### src/rtl/quad_decoder.sv
// Quadrature decoder: 2-flop sync, per-channel glitch filter, INIT/TRACK step/direction FSM.
// Optional saturating illegal-transition counter enabled by QUAD_DECODER_ERR_COUNT_EN.
module quad_decoder #(
    parameter int unsigned FILT_LEN = 3
) (
    input  logic       clk,
    input  logic       reset,
    input  logic       a_in,
    input  logic       b_in,
    output logic       step,
    output logic       up_down,
    output logic       err,
    output logic [7:0] err_count
);

    localparam logic [3:0] FiltMax = 4'(FILT_LEN);

    typedef enum logic {StInit, StTrack} state_e;

    // Bit 1 is channel A, bit 0 is channel B, so filt_q reads as {A,B}.
    logic [1:0]      sync1_q, sync2_q;
    logic [1:0]      cand_q, cand_d;
    logic [1:0]      filt_q, filt_d;
    logic [1:0][3:0] run_q, run_d;
    logic [1:0]      ref_q, ref_d;
    state_e          state_q, state_d;
    logic            step_q, step_d;
    logic            err_q, err_d;
    logic            up_down_q, up_down_d;
    logic            stable;
    logic [1:0]      pos_new, pos_ref;

    always_ff @(posedge clk) begin
        if (reset) begin
            sync1_q   <= 2'b00;
            sync2_q   <= 2'b00;
            cand_q    <= 2'b00;
            filt_q    <= 2'b00;
            run_q     <= '0;
            ref_q     <= 2'b00;
            state_q   <= StInit;
            step_q    <= 1'b0;
            err_q     <= 1'b0;
            up_down_q <= 1'b0;
        end else begin
            sync1_q   <= {a_in, b_in};
            sync2_q   <= sync1_q;
            cand_q    <= cand_d;
            filt_q    <= filt_d;
            run_q     <= run_d;
            ref_q     <= ref_d;
            state_q   <= state_d;
            step_q    <= step_d;
            err_q     <= err_d;
            up_down_q <= up_down_d;
        end
    end

    // run_q is the length of the current run of equal samples, saturating at FILT_LEN.
    always_comb begin
        cand_d = cand_q;
        run_d  = run_q;
        filt_d = filt_q;
        for (int i = 0; i < 2; i++) begin
            if (run_q[i] == 4'd0 || sync2_q[i] != cand_q[i]) begin
                cand_d[i] = sync2_q[i];
                run_d[i]  = 4'd1;
            end else if (run_q[i] != FiltMax) begin
                run_d[i] = run_q[i] + 4'd1;
            end
            if (run_d[i] == FiltMax) begin
                filt_d[i] = cand_d[i];
            end
        end
    end

    assign stable = (run_q[1] == FiltMax) && (run_q[0] == FiltMax);

    // Gray {A,B} to position on the forward cycle 00,01,11,10.
    assign pos_new = {filt_q[1], filt_q[1] ^ filt_q[0]};
    assign pos_ref = {ref_q[1], ref_q[1] ^ ref_q[0]};

    always_comb begin
        state_d   = state_q;
        ref_d     = ref_q;
        step_d    = 1'b0;
        err_d     = 1'b0;
        up_down_d = up_down_q;
        unique case (state_q)
            StInit: begin
                if (stable) begin
                    ref_d   = filt_q;
                    state_d = StTrack;
                end
            end
            StTrack: begin
                if (filt_q != ref_q) begin
                    ref_d = filt_q;
                    if (&(filt_q ^ ref_q)) begin
                        err_d = 1'b1;
                    end else begin
                        step_d    = 1'b1;
                        up_down_d = ((pos_new - pos_ref) == 2'd1);
                    end
                end
            end
        endcase
    end

    assign step    = step_q;
    assign err     = err_q;
    assign up_down = up_down_q;

`ifdef QUAD_DECODER_ERR_COUNT_EN
    logic [7:0] err_cnt_q;

    always_ff @(posedge clk) begin
        if (reset) begin
            err_cnt_q <= 8'h00;
        end else if (err_d && err_cnt_q != 8'hFF) begin
            err_cnt_q <= err_cnt_q + 8'd1;
        end
    end

    assign err_count = err_cnt_q;
`else
    assign err_count = 8'h00;
`endif

endmodule

### config.mk
export PLATFORM = ihp-sg13g2
export DESIGN_NAME = quad_decoder
export DESIGN_NICKNAME = d
export VERILOG_FILES = /design/src/rtl/quad_decoder.sv
export SDC_FILE = /design/constraint.sdc
export NUM_CORES = 1
export LEC_CHECK = 0
export ABC_AREA = 1
export BUFFER_PORTS_ARGS = -buffer_cell sg13g2_buf_1
export CAP_MARGIN = 10
export CORE_MARGIN = 25
export CORE_UTILIZATION = 51
export CTS_CLUSTER_DIAMETER = 150
export CTS_CLUSTER_SIZE = 5
export DETAILED_ROUTE_END_ITERATION = 6
export PLACE_DENSITY_LB_ADDON = 0.12
export RECOVER_POWER = 50
export SYNTH_ARGS = -nofsm -noshare
export SYNTH_HDL_FRONTEND = slang
export SYNTH_SLANG_ARGS = --single-unit
### constraint.sdc
create_clock -name clk -period 0.8 [get_ports clk]
set_input_delay 0.24 -clock clk [delete_from_list [all_inputs] [get_ports clk]]
set_output_delay 0.24 -clock clk [all_outputs]
set_load 0.005 [all_outputs]
# Word-level counts from Yosys, hierarchy flattened
# Index checks and enable logic that the tools add are counted.
# op_classes
n_addsub,3
n_eq_ne,12
muxes,13
bitwise,6
n_reduce_logical,9
# op_table
op,n
$eq A4 B2 Y1 const B,4
$mux W4,4
$add A4 B1 Y4 const B,2
$logic_not A4 Y1,2
$ne A4 B2 Y1 const B,2
$mux W1,6
$mux W2,2
$pmux W2 S2,1
$reduce_and A2 Y1,2
$not A1 Y1,3
$reduce_and A3 Y1,1
$reduce_or A3 Y1,1
$eq A2 B1 Y1 const B,1
$logic_or A1 B1 Y1,2
$ne A1 B1 Y1,2
$ne A2 B1 Y1 const B,1
$ne A2 B2 Y1,1
$ne A2 B2 Y1 const B,1
$sub A2 B2 Y2,1
$xor A1 B1 Y1,2
$xor A2 B2 Y2,1
$logic_and A1 B1 Y1,1
# word_totals
register_bits,22
input_bits,4
out_inout_bits,11
word_cells,55

# Logic depth before layout (Yosys ltp)
# Gate-level depths: netlist of the first run.
# depth
word_depth,4
ltp_mapped,9
mapped_depth_nobuf,9

# Worst setup path after synthesis of the first run
# Ideal clock, no wire load.
# synth_path
kind,register -> register
startpoint,register sync2_q[1]
endpoint,register filt_q[1]
setup_ns,0.118
arrival_time_ns,0.692
t_required_ns,0.682
slack_ns,-0.010
stages_incl_launch_ff,9
path_buffers,0
synth_period_minus_slack_ns,0.810
path_cell_list,dfrbpq_1 xnor2_1 nand2_2 nor2_2 nand2_2 nor2_2 nand2_2 nand2b_2 nor2b_2
# synth_between
elab_chain_cells,4
word_cells_on_any_way,5
cone_classes,eq/ne (2); mux (2); reduce/logical (1)
# synth_rtl
item,line,rtl
start: declaration,21,"logic [1:0] sync1_q, sync2_q;"
start signal: assignment,47,sync2_q <= sync1_q;
$ne A1 B1 Y1,65,if (run_q[i] == 4'd0 || sync2_q[i] != cand_q[i]) begin
$logic_or A1 B1 Y1,65,
$mux W4,65,
$eq A4 B2 Y1,71,if (run_d[i] == FiltMax) begin
end signal: assignment,49,filt_q <= filt_d;
end: declaration,23,"logic [1:0] filt_q, filt_d;"
# Several ways; a longest one is shown, not always the timed one.
# A chain may end at the register's enable or synchronous reset.

# Worst setup path after layout of the first run
# Ends and elaborated chain as after synthesis.

==> results by group, run 1 <==
Timing
  • RSZ-0062 raised after global routing: true
  • Worst-margin pin slew: 0.156 ns
  • Final min period: 0.922 ns
  • Final-report hold violation count: 0
  • Setup-failing EPs final: 6
  • Max-fanout violation count: 0
  • Pins Over Slew Limit: 0
  • Max-slew headroom: 93.8%
  • Max Clk Rate: 1080 MHz
  • Period utilisation layout: 115%
  • Final worst slack: -0.122 ns
  • Clock Skews: 0.00899 ns

Final layout
  • Final Net Count: 197
  • # diodes: 0
  • Area grow syn2layout: 27.7%
  • Fill cell count: 209
  • Share of layout cells above drive strength 1: 24.4%
  • Fin cells: 193

Global route
  • GRT Total Usage: 3.69%
  • Largest net degree at the start of global routing: 8
  • First-pass GRT wire length: 5070 um
  • Total gr overflow: 0
  • Initial antenna violation count: 0
  • Vias in the first global route: 923

Floorplanning
  • Die Y: 113 um
  • Row count: 16
  • Initial Util: 53.5%
  • Top Ports: 15
  • Tap Count: 0
  • Die Width: 113 um
  • Core Area: 3740 um^2
  • Full die area: 12700 um^2

Clocking
  • CTS tree: built
  • Sink Count: 22
  • Root Buffer: buf_2
  • Clock buffer depth: 2
  • CTS Buf Count: 5
  • Clock latency on the worst-skew pair: 0.20 ns
  • H-Tree Depth: 2
  • CTS Hold Bufs: 0
  • Worst-path clk slew: 0.07 ns

Route
  • Initial DRC count: 40
  • First-pass DRT Iterations: 4
  • Final wirelength: 3050 um
  • Vias per std cell: 4.61
  • WL/cell: 15.8 um
  • Antenna Nets Post-Route: 0
  • Drt drc: 0
  • Via count: 889

Critical path
  • CP max stage cell: dfrbpq_2
  • Worst Path Required: 0.88 ns
  • Startpoint types: flop
  • FF-to-FF path depth: 9
  • Setup crit end kind: flop
  • WS Path Type: reg -> reg
  • Reg-to-Reg End: filt_q[1]$_SDFFE_PP0P_
  • WP data arrival: 1.01 ns
  • Top Family by Delay on Critical Path: simple AND/OR/NAND/NOR gates
  • Crit path buf inv count: 1
  • Worst R2R Setup Slack: -0.12 ns
  • Crit-path most repeated cell: nand2_2
  • CP cell instances: xnor2_1, buf_2, nand2_2, nor2_2, nand2_2, nor2_2, nand2_2, nand2b_2, nor2b_2
  • Max FO, Critical Path: 3
  • Slowest stage delay, CP: 0.20 ns
  • Reg2reg start: sync2_q[1]$_SDFF_PP0_

Logic synthesis
  • Yosys warns: 1
  • Number of synthesized register bits: 22
  • Synth top area share: 53.8%
  • Top cells by area, synth: dfrbpq_1 (54%), nor2_1 (8.0%), xnor2_1 (5.1%)
  • Synth unique cells: 20
  • Cell count after synthesis: 128
  • Mapped Area: 2000 um^2
  • Avg Cell Area, Syn: 15.7 um^2
  • Sequential share of the synthesized area: 53.8%
  • Predominant post-synthesis flop cell: dfrbpq_1
  • Leading area contributor after synthesis: dfrbpq_1

Place
  • Port bufs: 6
  • Placed Cells incl. Taps: 181
  • Place WS: -0.119 ns
  • GPL Wtd Cong: 0.501
  • Detailed Place HPWL: 2340 um

Flow run
  • Max_cap viols: 0

Pwr
  • Leakage: 0.0818 uW
  • VDD IR max: 7.78 mV
  • Total power: 2120 uW
  • Power per cell area: 826 nW/um^2

Worst hold path
  • Worst Min Path Start: b_in
  • Min-Delay Endpoint: sync1_q[0]$_SDFF_PP0_
  • Class of the worst hold path: in -> reg
  • Hold depth: 2

Run status
  • Status: finished with violations
  • Violated checks: setup timing
[cell families after synthesis]
| family | count (synthesis) | synth area share [%] |
|---|---|---|
| AOI/OAI and AO/OA | 6 | 2.99 |
| xor gates and xnor gates | 7 | 5.07 |
| buffers and inverters | 20 | 6.33 |
| DFF | 22 | 53.8 |
| other | 2 | 0.724 |
| and+or+nand+nor | 71 | 31.1 |
[where the power goes]
part	internal [uW]	switching (uW)
Sequential	1530	17.4
Combinational	92.1	115
Clock	132	225
Total	1760	358
[worst reg2reg max path, stage by stage (launching register included)]
cell	delay (ns)
dfrbpq_2	0.20
xnor2_1	0.08
buf_2	0.11
nand2_2	0.06
nor2_2	0.05
nand2_2	0.05
nor2_2	0.07
nand2_2	0.05
nand2b_2	0.03
nor2b_2	0.09
[layout make-up]
class	count	area, um^2	area share (%)
clock buffer	5	45.4	1.77
clock inverter	2	10.9	0.425
inverter	10	58.1	2.27
multi-input combinational	84	838	32.7
sequential	22	1090	42.7
tie	30	218	8.50
timing repair buffer	40	296	11.6
[worst max-delay path by stage]
| stage | start | endpoint | slack [ns] | cells past startpoint |
|---|---|---|---|---|
| 2_1_floorplan | sync2_q[1]$_SDFF_PP0_ | filt_q[1]$_SDFFE_PP0P_ | -0.002 | 8 |
| 3_3_place_gp | run_q[5]$_SDFF_PP0_ | ref_q[1]$_SDFFE_PP0P_ | -0.1 | 8 |
| 3_5_place_dp | sync2_q[1]$_SDFF_PP0_ | filt_q[1]$_SDFFE_PP0P_ | -0.12 | 6 |
| 4_1_cts | sync2_q[1]$_SDFF_PP0_ | filt_q[1]$_SDFFE_PP0P_ | -0.14 | 6 |
| 5_1_grt | sync2_q[1]$_SDFF_PP0_ | filt_q[1]$_SDFFE_PP0P_ | -0.20 | 9 |
| 6_report | sync2_q[1]$_SDFF_PP0_ | filt_q[1]$_SDFFE_PP0P_ | -0.12 | 9 |
[Yosys cell counts (2+ instances only)]
library cell and n:
dfrbpq_1 22, nor2_1 22, nand2_1 12, buf_1 10, inv_1 10, nor2b_1 8, nor3_1 8, xnor2_1 7
nand2_2 6, a21oi_1 5, nor2_2 5, nand3_1 4, nand2b_2 2
[per-stage QoR]
stage	area [um^2]	setup TNS, ns	utilization (%)	hold slack, ns
floorplan	2210	-0.00168	-	0.246
global placement	2400	-0.337	64.0	0.251
detailed placement	2400	-0.544	64.0	0.251
CTS	2490	-0.681	66.4	0.174
global route	2560	-1.07	68.4	0.156
finish	2560	-0.457	68.4	0.184
[sequential cells by signal (all words and copies together) (netlist names)]
name / flops
sync2_q: 2
run_q: 8
state_q: 1
filt_q: 2
sync1_q: 2
cand_q: 2
up_down: 1
ref_q: 2
err: 1
step: 1
[cells in the final DEF, fill, tap and decap left out]
cell type,netlist,layout
nand2_1,12,8
nand2_2,6,10
inv_1,10,10
nor2b_1,8,6
xnor2_1,7,7
or2_1,1,1
a21oi_1,5,5
nor2b_2,1,3
dfrbpq_2,0,9
nor2_1,22,19
dfrbpq_1,22,13
inv_2,0,2
nand3_1,4,4
buf_2,0,8
nor3_2,1,3
nor3_1,8,6
a21oi_2,1,1
buf_1,10,37
tiehi,1,22
nor2_2,5,8
nand2b_2,2,3
tielo,1,8
[metal layers]
metal | global-route usage (%) | wire length (um) | vias to the layer above
Metal1 | - | - | 504
Metal2 | 8.88 | 1660 | 365
Metal3 | 6.18 | 1320 | 20
Metal4 | 0 | 68 | 0
Metal5 | 0 | 0 | -
[repair_timing]
action / 4_1_cts / 5_1_grt
pin swaps: 11 / 14
resized for setup: 5 / 17
setup endpoints to repair: 9 / 12
setup buffers: 4 / 4
cloned: 0 / 0
(Power assumes the default switching activity.)
==> inputs of run 2 (changes only) <==
MAX_ROUTING_LAYER = Metal4   (was not set)
PLACE_DENSITY = 0.76   (was not set)
PLACE_DENSITY_LB_ADDON = not set   (was 0.12)
==> run 2 against run 1 <==
Maximum frequency shrank 2.2%. Largest power group unchanged. Non-clock buffer count increased by 2. Critical path type unchanged. The flow still finishes with violations (setup timing). Sequential share of layout area shrank 0.93 points.
==> results by group, run 2 (synthesis gave the netlist of run 1 again) <==
Floorplanning
  • Row count: 16 (unchanged)
  • Die Width: 113 um (unchanged)
  • Die Y: 113 um (unchanged)
  • Tap Count: 0 (unchanged)
  • Top Ports: 15 (unchanged)
  • Initial Util: 53.5% (unchanged)
  • Core Area: 3740 um^2 (unchanged)
  • Full die area: 12700 um^2 (unchanged)

Final layout
  • Commonest non-fill, non-tap cell in the layout: buf_1
  • # diodes: 0 (unchanged)
  • FF+latch area: 1100 um^2 (+0.66%)
  • Area grow syn2layout: 31.4%
  • Max reg flops: 8 (unchanged)
  • Fill cell count: 196 (-6.2%)
  • Reg with most FFs: run_q
  • Finished Core Util: 70.3% (+2.0 points)
  • Share of layout cells above drive strength 1: 32.3% (+8.0 points)
  • Most frequent cells in the layout: buf_1 (36), tiehi (22), nor2_1 (16)
  • Final Net Count: 199 (+1.0%)
  • Design Area, Final: 2630 um^2 (+2.9%)
  • Multi-input logic area: 885 um^2 (+5.6%)

Run status
  • Violated checks: setup timing
  • Status: finished with violations

Place
  • Area post-placement: 2420 um^2 (+0.98%)
  • Port bufs: 6 (unchanged)
  • GPL Wtd Cong: 0.635 (+27%)
  • Place WS: -0.0991 ns (+0.0197 ns)
  • Detailed Place HPWL: 2460 um (+5.2%)

Timing
  • Pins Over Slew Limit: 0 (unchanged)
  • Clock Skews: 0.00262 ns (-0.00636 ns)
  • RSZ-0062 raised after global routing: true
  • Period utilisation layout: 118% (+2.6 points)
  • Max-slew headroom: 93.4% (-0.42 points)
  • Final min period: 0.943 ns (+0.0206 ns)
  • Final-report hold violation count: 0 (unchanged)
  • Setup-failing EPs final: 7 (+1)
  • Hold_ws: 0.184 ns (-0.0000660 ns)
  • Max-fanout violation count: 0 (unchanged)
  • Worst-margin pin slew: 0.166 ns (+0.0106 ns)
  • Max Clk Rate: 1060 MHz (-2.2%)
  • Final worst slack: -0.143 ns (-0.0206 ns)

Pwr
  • VDD IR max: 6.17 mV (-21%)
  • Power Internal: 1770 uW (+0.47%)
  • Sequential share of power: 71.9% (-1.4 points)
  • Switching Share: 18.1% (+1.2 points)
  • Power per cell area: 818 nW/um^2 (-0.95%)
  • Psw: 390 uW (+9.1%)
  • Leakage: 0.0795 uW (-2.8%)
  • Clock power share: 17.5% (+0.6 points)
  • Total power: 2160 uW (+1.9%)
  • Gate power share: 10.6% (+0.8 points)

Clocking
  • Sink Count: 22 (unchanged)
  • CTS Hold Bufs: 0 (unchanged)
  • CTS Buf Count: 5 (unchanged)
  • Worst-path clk slew: 0.07 ns (about the same)
  • H-Tree Depth: 2 (unchanged)
  • Clock latency on the worst-skew pair: 0.20 ns (about the same)
  • Root Buffer: buf_2
  • CTS tree: built
  • Clock buffer depth: 2 (unchanged)

Worst hold path
  • Min-Delay Endpoint: sync1_q[0]$_SDFF_PP0_
  • Class of the worst hold path: in -> reg
  • Hold depth: 2 (unchanged)
  • Worst Min Path Start: b_in

Critical path
  • Crit-path most repeated cell: nand2_2
  • Reg2reg start: sync2_q[1]$_SDFF_PP0_
  • Setup crit end kind: flop
  • Worst R2R Setup Slack: -0.14 ns (-0.02 ns)
  • Worst Path Required: 0.89 ns (about the same)
  • CP max stage cell: dfrbpq_2
  • CP cell instances: xnor2_1, buf_2, nand2_2, nand2b_2, nand3_1, nand2_2, nor2b_2
  • FF-to-FF path depth: 7 (-2)
  • Reg-to-Reg End: filt_q[1]$_SDFFE_PP0P_
  • Crit path buf inv count: 1 (unchanged)
  • WP data arrival: 1.03 ns (+0.02 ns)
  • Max FO, Critical Path: 3 (unchanged)
  • Slowest stage delay, CP: 0.20 ns (about the same)
  • WS Path Type: reg -> reg
  • Top Family by Delay on Critical Path: simple AND/OR/NAND/NOR gates
  • Startpoint types: flop

Global route
  • Largest net degree at the start of global routing: 9 (+1)
  • GRT Total Usage: 5.61% (+1.9 points)
  • Total gr overflow: 0 (unchanged)
  • Vias in the first global route: 963 (+4.3%)
  • First-pass GRT wire length: 5480 um (+8.1%)
  • Initial antenna violation count: 0 (unchanged)

Route
  • First-pass DRT Iterations: 4 (unchanged)
  • Initial DRC count: 117 (+190%)
  • Antenna Nets Post-Route: 0 (unchanged)
  • Metal4 wire len: 139 um (+100%)
  • WL/cell: 17.4 um (+9.9%)
  • Metal2 wire length: 1940 um (+17%)
  • Via count: 939 (+5.6%)
  • Vias per std cell: 4.82 (+4.5%)
  • Metal3 routed WL: 1300 um (-1.1%)
  • Drt drc: 0 (unchanged)
  • Final wirelength: 3390 um (+11%)

Flow run
  • Max_cap viols: 0 (unchanged)
-- run 2: cell types whose count changed in the layout (fill, tap and decap cells not counted), moves of 3 or more --
cell,before,now
dfrbpq_1,13,9
dfrbpq_2,9,13
nor2_2,8,11
nor2_1,19,16
buf_2,8,11
nor3_1,6,2
nor3_2,3,7
-- run 2: worst max path at each step --
| stage | start | to | slack [ns] | cells past startpoint |
|---|---|---|---|---|
| after global placement | run_q[4]$_SDFF_PP0_ | ref_q[1]$_SDFFE_PP0P_ | -0.10 | 8 |
| final | sync2_q[1]$_SDFF_PP0_ | filt_q[1]$_SDFFE_PP0P_ | -0.14 | 7 |
| after detailed placement | sync2_q[1]$_SDFF_PP0_ | filt_q[1]$_SDFFE_PP0P_ | -0.1 | 8 |
| after floorplan | sync2_q[1]$_SDFF_PP0_ | filt_q[1]$_SDFFE_PP0P_ | -0.002 | 8 |
| after CTS | cand_q[1]$_SDFF_PP0_ | filt_q[1]$_SDFFE_PP0P_ | -0.13 | 8 |
| after global routing | sync2_q[1]$_SDFF_PP0_ | filt_q[1]$_SDFFE_PP0P_ | -0.25 | 8 |
-- run 2: power by group through the flow --
stage	clock [uW]	combinational [uW]	sequential, uW
6_report	378	228	1550
5_1_grt	440	260	1550
4_1_cts	384	202	1540
3_5_place_dp	0	193	1570
3_3_place_gp	0	187	1570
2_1_floorplan	0	137	1570
-- run 2: worst reg2reg max path: stages (launching register included) --
cell and delay (ns):
dfrbpq_2 0.20, xnor2_1 0.15, buf_2 0.13, nand2_2 0.06
nand2b_2 0.13, nand3_1 0.07, nand2_2 0.05, nor2b_2 0.04
-- run 2: what timing repair did --
| action | in CTS | in global routing |
|---|---|---|
| pin swaps | 10 | 23 |
| gates resized for setup | 11 | 28 |
| setup buffers | 4 | 5 |
| endpoints found under the hold margin | 0 | 0 |
| setup endpoints to repair | 8 | 15 |
-- run 2: layout make-up --
cell class	instances	area share (%)
Sequential cell	22	41.8
Clock inverter	2	0.413
Multi-Input combinational cell	84	33.6
Timing Repair Buffer	42	12.0
Clock buffer	5	1.72
Inverter	10	2.20
Tie cell	30	8.26
-- run 2: metal layers --
| metal | part of all wire [%] | global-route usage [%] | vias up |
|---|---|---|---|
| Metal1 | - | - | 509 |
| Metal2 | 57 | 11.0 | 402 |
| Metal3 | 38 | 5.46 | 28 |
| Metal4 | 4.1 | 0.455 | 0 |
| Metal5 | 0 | - | - |
-- run 2: metrics by stage --
| stage | instances | setup TNS [ns] |
|---|---|---|
| finish | 195 | -0.660 |
| global route | 195 | -1.41 |
| CTS | 193 | -0.544 |
| detailed placement | 182 | -0.446 |
| global placement | 182 | -0.323 |
| floorplan | 156 | -0.00168 |
==> inputs of run 3 (changes only) <==
CORE_AREA = 25 25 88 91   (was not set)
CORE_MARGIN = not set   (was 25)
CORE_UTILIZATION = not set   (was 51)
DIE_AREA = 0 0 113 116   (was not set)
PLACE_DENSITY = 0.74   (was 0.76)
clock period = 1.1 ns   (was 0.8 ns; I/O delays follow)
==> run 3 against run 2 <==
The flow now finishes without violations. Non-clock buffer count decreased by 33. Combinational power decreased by 49%. Total power decreased by 30%. Clock power decreased by 31%. Clock-buffer cell count unchanged. Sequential cell count unchanged. Via count decreased by 17%. Design area decreased by 14%. Cell count decreased by 17%. Largest cell class unchanged.
==> results by group, run 3 (synthesis gave the netlist of run 1 again) <==
Global route
  • Total gr overflow: 0 (unchanged)
  • Vias in the first global route: 818 (-15%)
  • Largest net degree at the start of global routing: 9 (unchanged)
  • Initial antenna violation count: 0 (unchanged)
  • GRT Total Usage: 4.61% (-1.0 points)
  • First-pass GRT wire length: 4740 um (-14%)

Critical path
  • CP endpoint: ref_q[1]$_SDFFE_PP0P_
  • Max FO, Critical Path: 4 (+1)
  • FF-to-FF path depth: 8 (+1)
  • Startpoint types: flop
  • WP data arrival: 1.07 ns (+0.04 ns)
  • Reg-to-Reg End: ref_q[1]$_SDFFE_PP0P_
  • Setup crit end kind: flop
  • Reg2reg start: run_q[4]$_SDFF_PP0_
  • Worst R2R Setup Slack: 0.12 ns (+0.26 ns)
  • WS Path Type: reg -> reg
  • Worst Path Required: 1.19 ns (+0.30 ns)
  • Setup crit start: run_q[4]$_SDFF_PP0_

Timing
  • Hold_ws: 0.268 ns (+0.0849 ns)
  • Setup-failing EPs final: 0 (-7)
  • Final-report hold violation count: 0 (unchanged)
  • Pins Over Slew Limit: 0 (unchanged)
  • Period utilisation layout: 89.4% (-28 points)
  • Max-fanout violation count: 0 (unchanged)
  • RSZ-0062 raised after global routing: false
  • Max-slew headroom: 93.6% (+0.22 points)
  • Setup_tns: 0 ns (+0.660 ns)
  • Clock Skews: 0.00854 ns (+0.00592 ns)
  • Max Clk Rate: 1020 MHz (-4.1%)
  • Worst-margin pin slew: 0.161 ns (-0.00552 ns)
  • Final min period: 0.983 ns (+0.0405 ns)

Final layout
  • Area grow syn2layout: 12.4%
  • Reg with most FFs: run_q
  • FF+latch area: 1080 um^2 (-2.1%)
  • Final Net Count: 166 (-17%)
  • Finished Core Util: 56.2% (-14 points)
  • Max reg flops: 8 (unchanged)
  • Fill cell count: 232 (+18%)
  • Share of layout cells above drive strength 1: 12.3% (-20 points)
  • Multi-input logic area: 782 um^2 (-12%)
  • # diodes: 0 (unchanged)
  • Most frequent cells in the layout: nor2_1 (22), dfrbpq_1 (22), tiehi (22)
  • Fin cells: 162 (-17%)

Pwr
  • Leakage: 0.116 uW (+46%)
  • VDD IR max: 4.35 mV (-30%)
  • Power per cell area: 666 nW/um^2 (-19%)
  • Total power: 1500 uW (-30%)

Flow run
  • Max_cap viols: 0 (unchanged)

Place
  • Port bufs: 6 (unchanged)
  • Placed Cells incl. Taps: 155 (-15%)
  • GPL Wtd Cong: 0.636 (+0.13%)
  • Detailed Place HPWL: 2300 um (-6.5%)

Route
  • Antenna Nets Post-Route: 0 (unchanged)
  • First-pass DRT Iterations: 4 (unchanged)
  • WL/cell: 17.8 um (+2.2%)
  • Via count: 776 (-17%)
  • Metal3 routed WL: 1200 um (-7.8%)
  • Vias per std cell: 4.79 (-0.52%)
  • Metal4 wire len: 65 um (-53%)
  • Drt drc: 0 (unchanged)
  • Final wirelength: 2880 um (-15%)
  • Metal2 wire length: 1610 um (-17%)
  • Initial DRC count: 27 (-77%)

Floorplanning
  • Row count: 17 (+1)
  • Initial Util: 50.0% (-3.5 points)
  • Tap Count: 0 (unchanged)
  • Core Area: 4010 um^2 (+7.1%)
  • Die Width: 113 um (+0.27%)
  • Top Ports: 15 (unchanged)
  • Full die area: 13100 um^2 (+3.2%)
  • Die Y: 116 um (+2.9%)

Clocking
  • Worst-path clk slew: 0.07 ns (about the same)
  • Post-CTS sizing: 0 (-11)
  • # Post-CTS Setup Buffers: 0 (-4)
  • CTS tree: built
  • CTS Buf Count: 5 (unchanged)
  • CTS Hold Bufs: 0 (unchanged)
  • Sink Count: 22 (unchanged)
  • Clock latency on the worst-skew pair: 0.20 ns (about the same)
  • Root Buffer: buf_2
  • Clock buffer depth: 2 (unchanged)
  • H-Tree Depth: 2 (unchanged)

Run status
  • Status: finished, final reports clean

Worst hold path
  • Class of the worst hold path: in -> reg
  • Hold depth: 2 (unchanged)
run 3: cell types whose count changed in the layout (fill, tap and decap cells not counted), sizes merged:
cell and change:
buf -33
run 3: layout make-up:
type	count	area share [%]
Sequential cell	22	47.8
Multi-Input combinational cell	84	34.7
Tie cell	30	9.66
Timing Repair Buffer	9	2.90
Inverter	10	2.42
Clock buffer	5	2.01
Clock inverter	2	0.483
run 3: power by group:
part           internal (uW)  switching [uW]  total, uW
Clock                   96.3             164        260
Combinational           46.8            69.8        117
Sequential              1110            15.9       1120
Total                   1250             250       1500
run 3: how the worst min path moves through the flow:
stage | slack (ns) | end | startpoint
4_1_cts | 0.26 | sync1_q[0]$_SDFF_PP0_ | b_in
2_1_floorplan | 0.25 | sync2_q[0]$_SDFF_PP0_ | sync1_q[0]$_SDFF_PP0_
6_report | 0.27 | sync1_q[0]$_SDFF_PP0_ | b_in
3_5_place_dp | 0.25 | sync2_q[0]$_SDFF_PP0_ | sync1_q[0]$_SDFF_PP0_
3_3_place_gp | 0.25 | sync2_q[0]$_SDFF_PP0_ | sync1_q[0]$_SDFF_PP0_
5_1_grt | 0.24 | sync1_q[0]$_SDFF_PP0_ | b_in
run 3: routing by layer:
layer | up-vias | global-route usage (%) | part of all wire (%)
Metal3 | 9 | 5.18 | 42
Metal4 | 0 | 0.141 | 2.3
Metal1 | 441 | - | -
Metal2 | 326 | 8.37 | 56
Metal5 | - | - | 0
run 3: worst max-delay path: stages, from the launching register on:
cell and delay (ns):
dfrbpq_1 0.22, nand2_1 0.12, inv_1 0.07, nand2_1 0.07, nand2b_1 0.13, a21oi_2 0.10, inv_1 0.07, nor2_1 0.07
nor3_1 0.04
run 3: per-stage QoR:
step                      setup slack [ns]  area, um^2
after floorplan                      0.290        2210
after global placement               0.202        2200
after detailed placement             0.170        2200
after CTS                            0.139        2260
after global routing                0.0209        2250
final                                0.117        2250
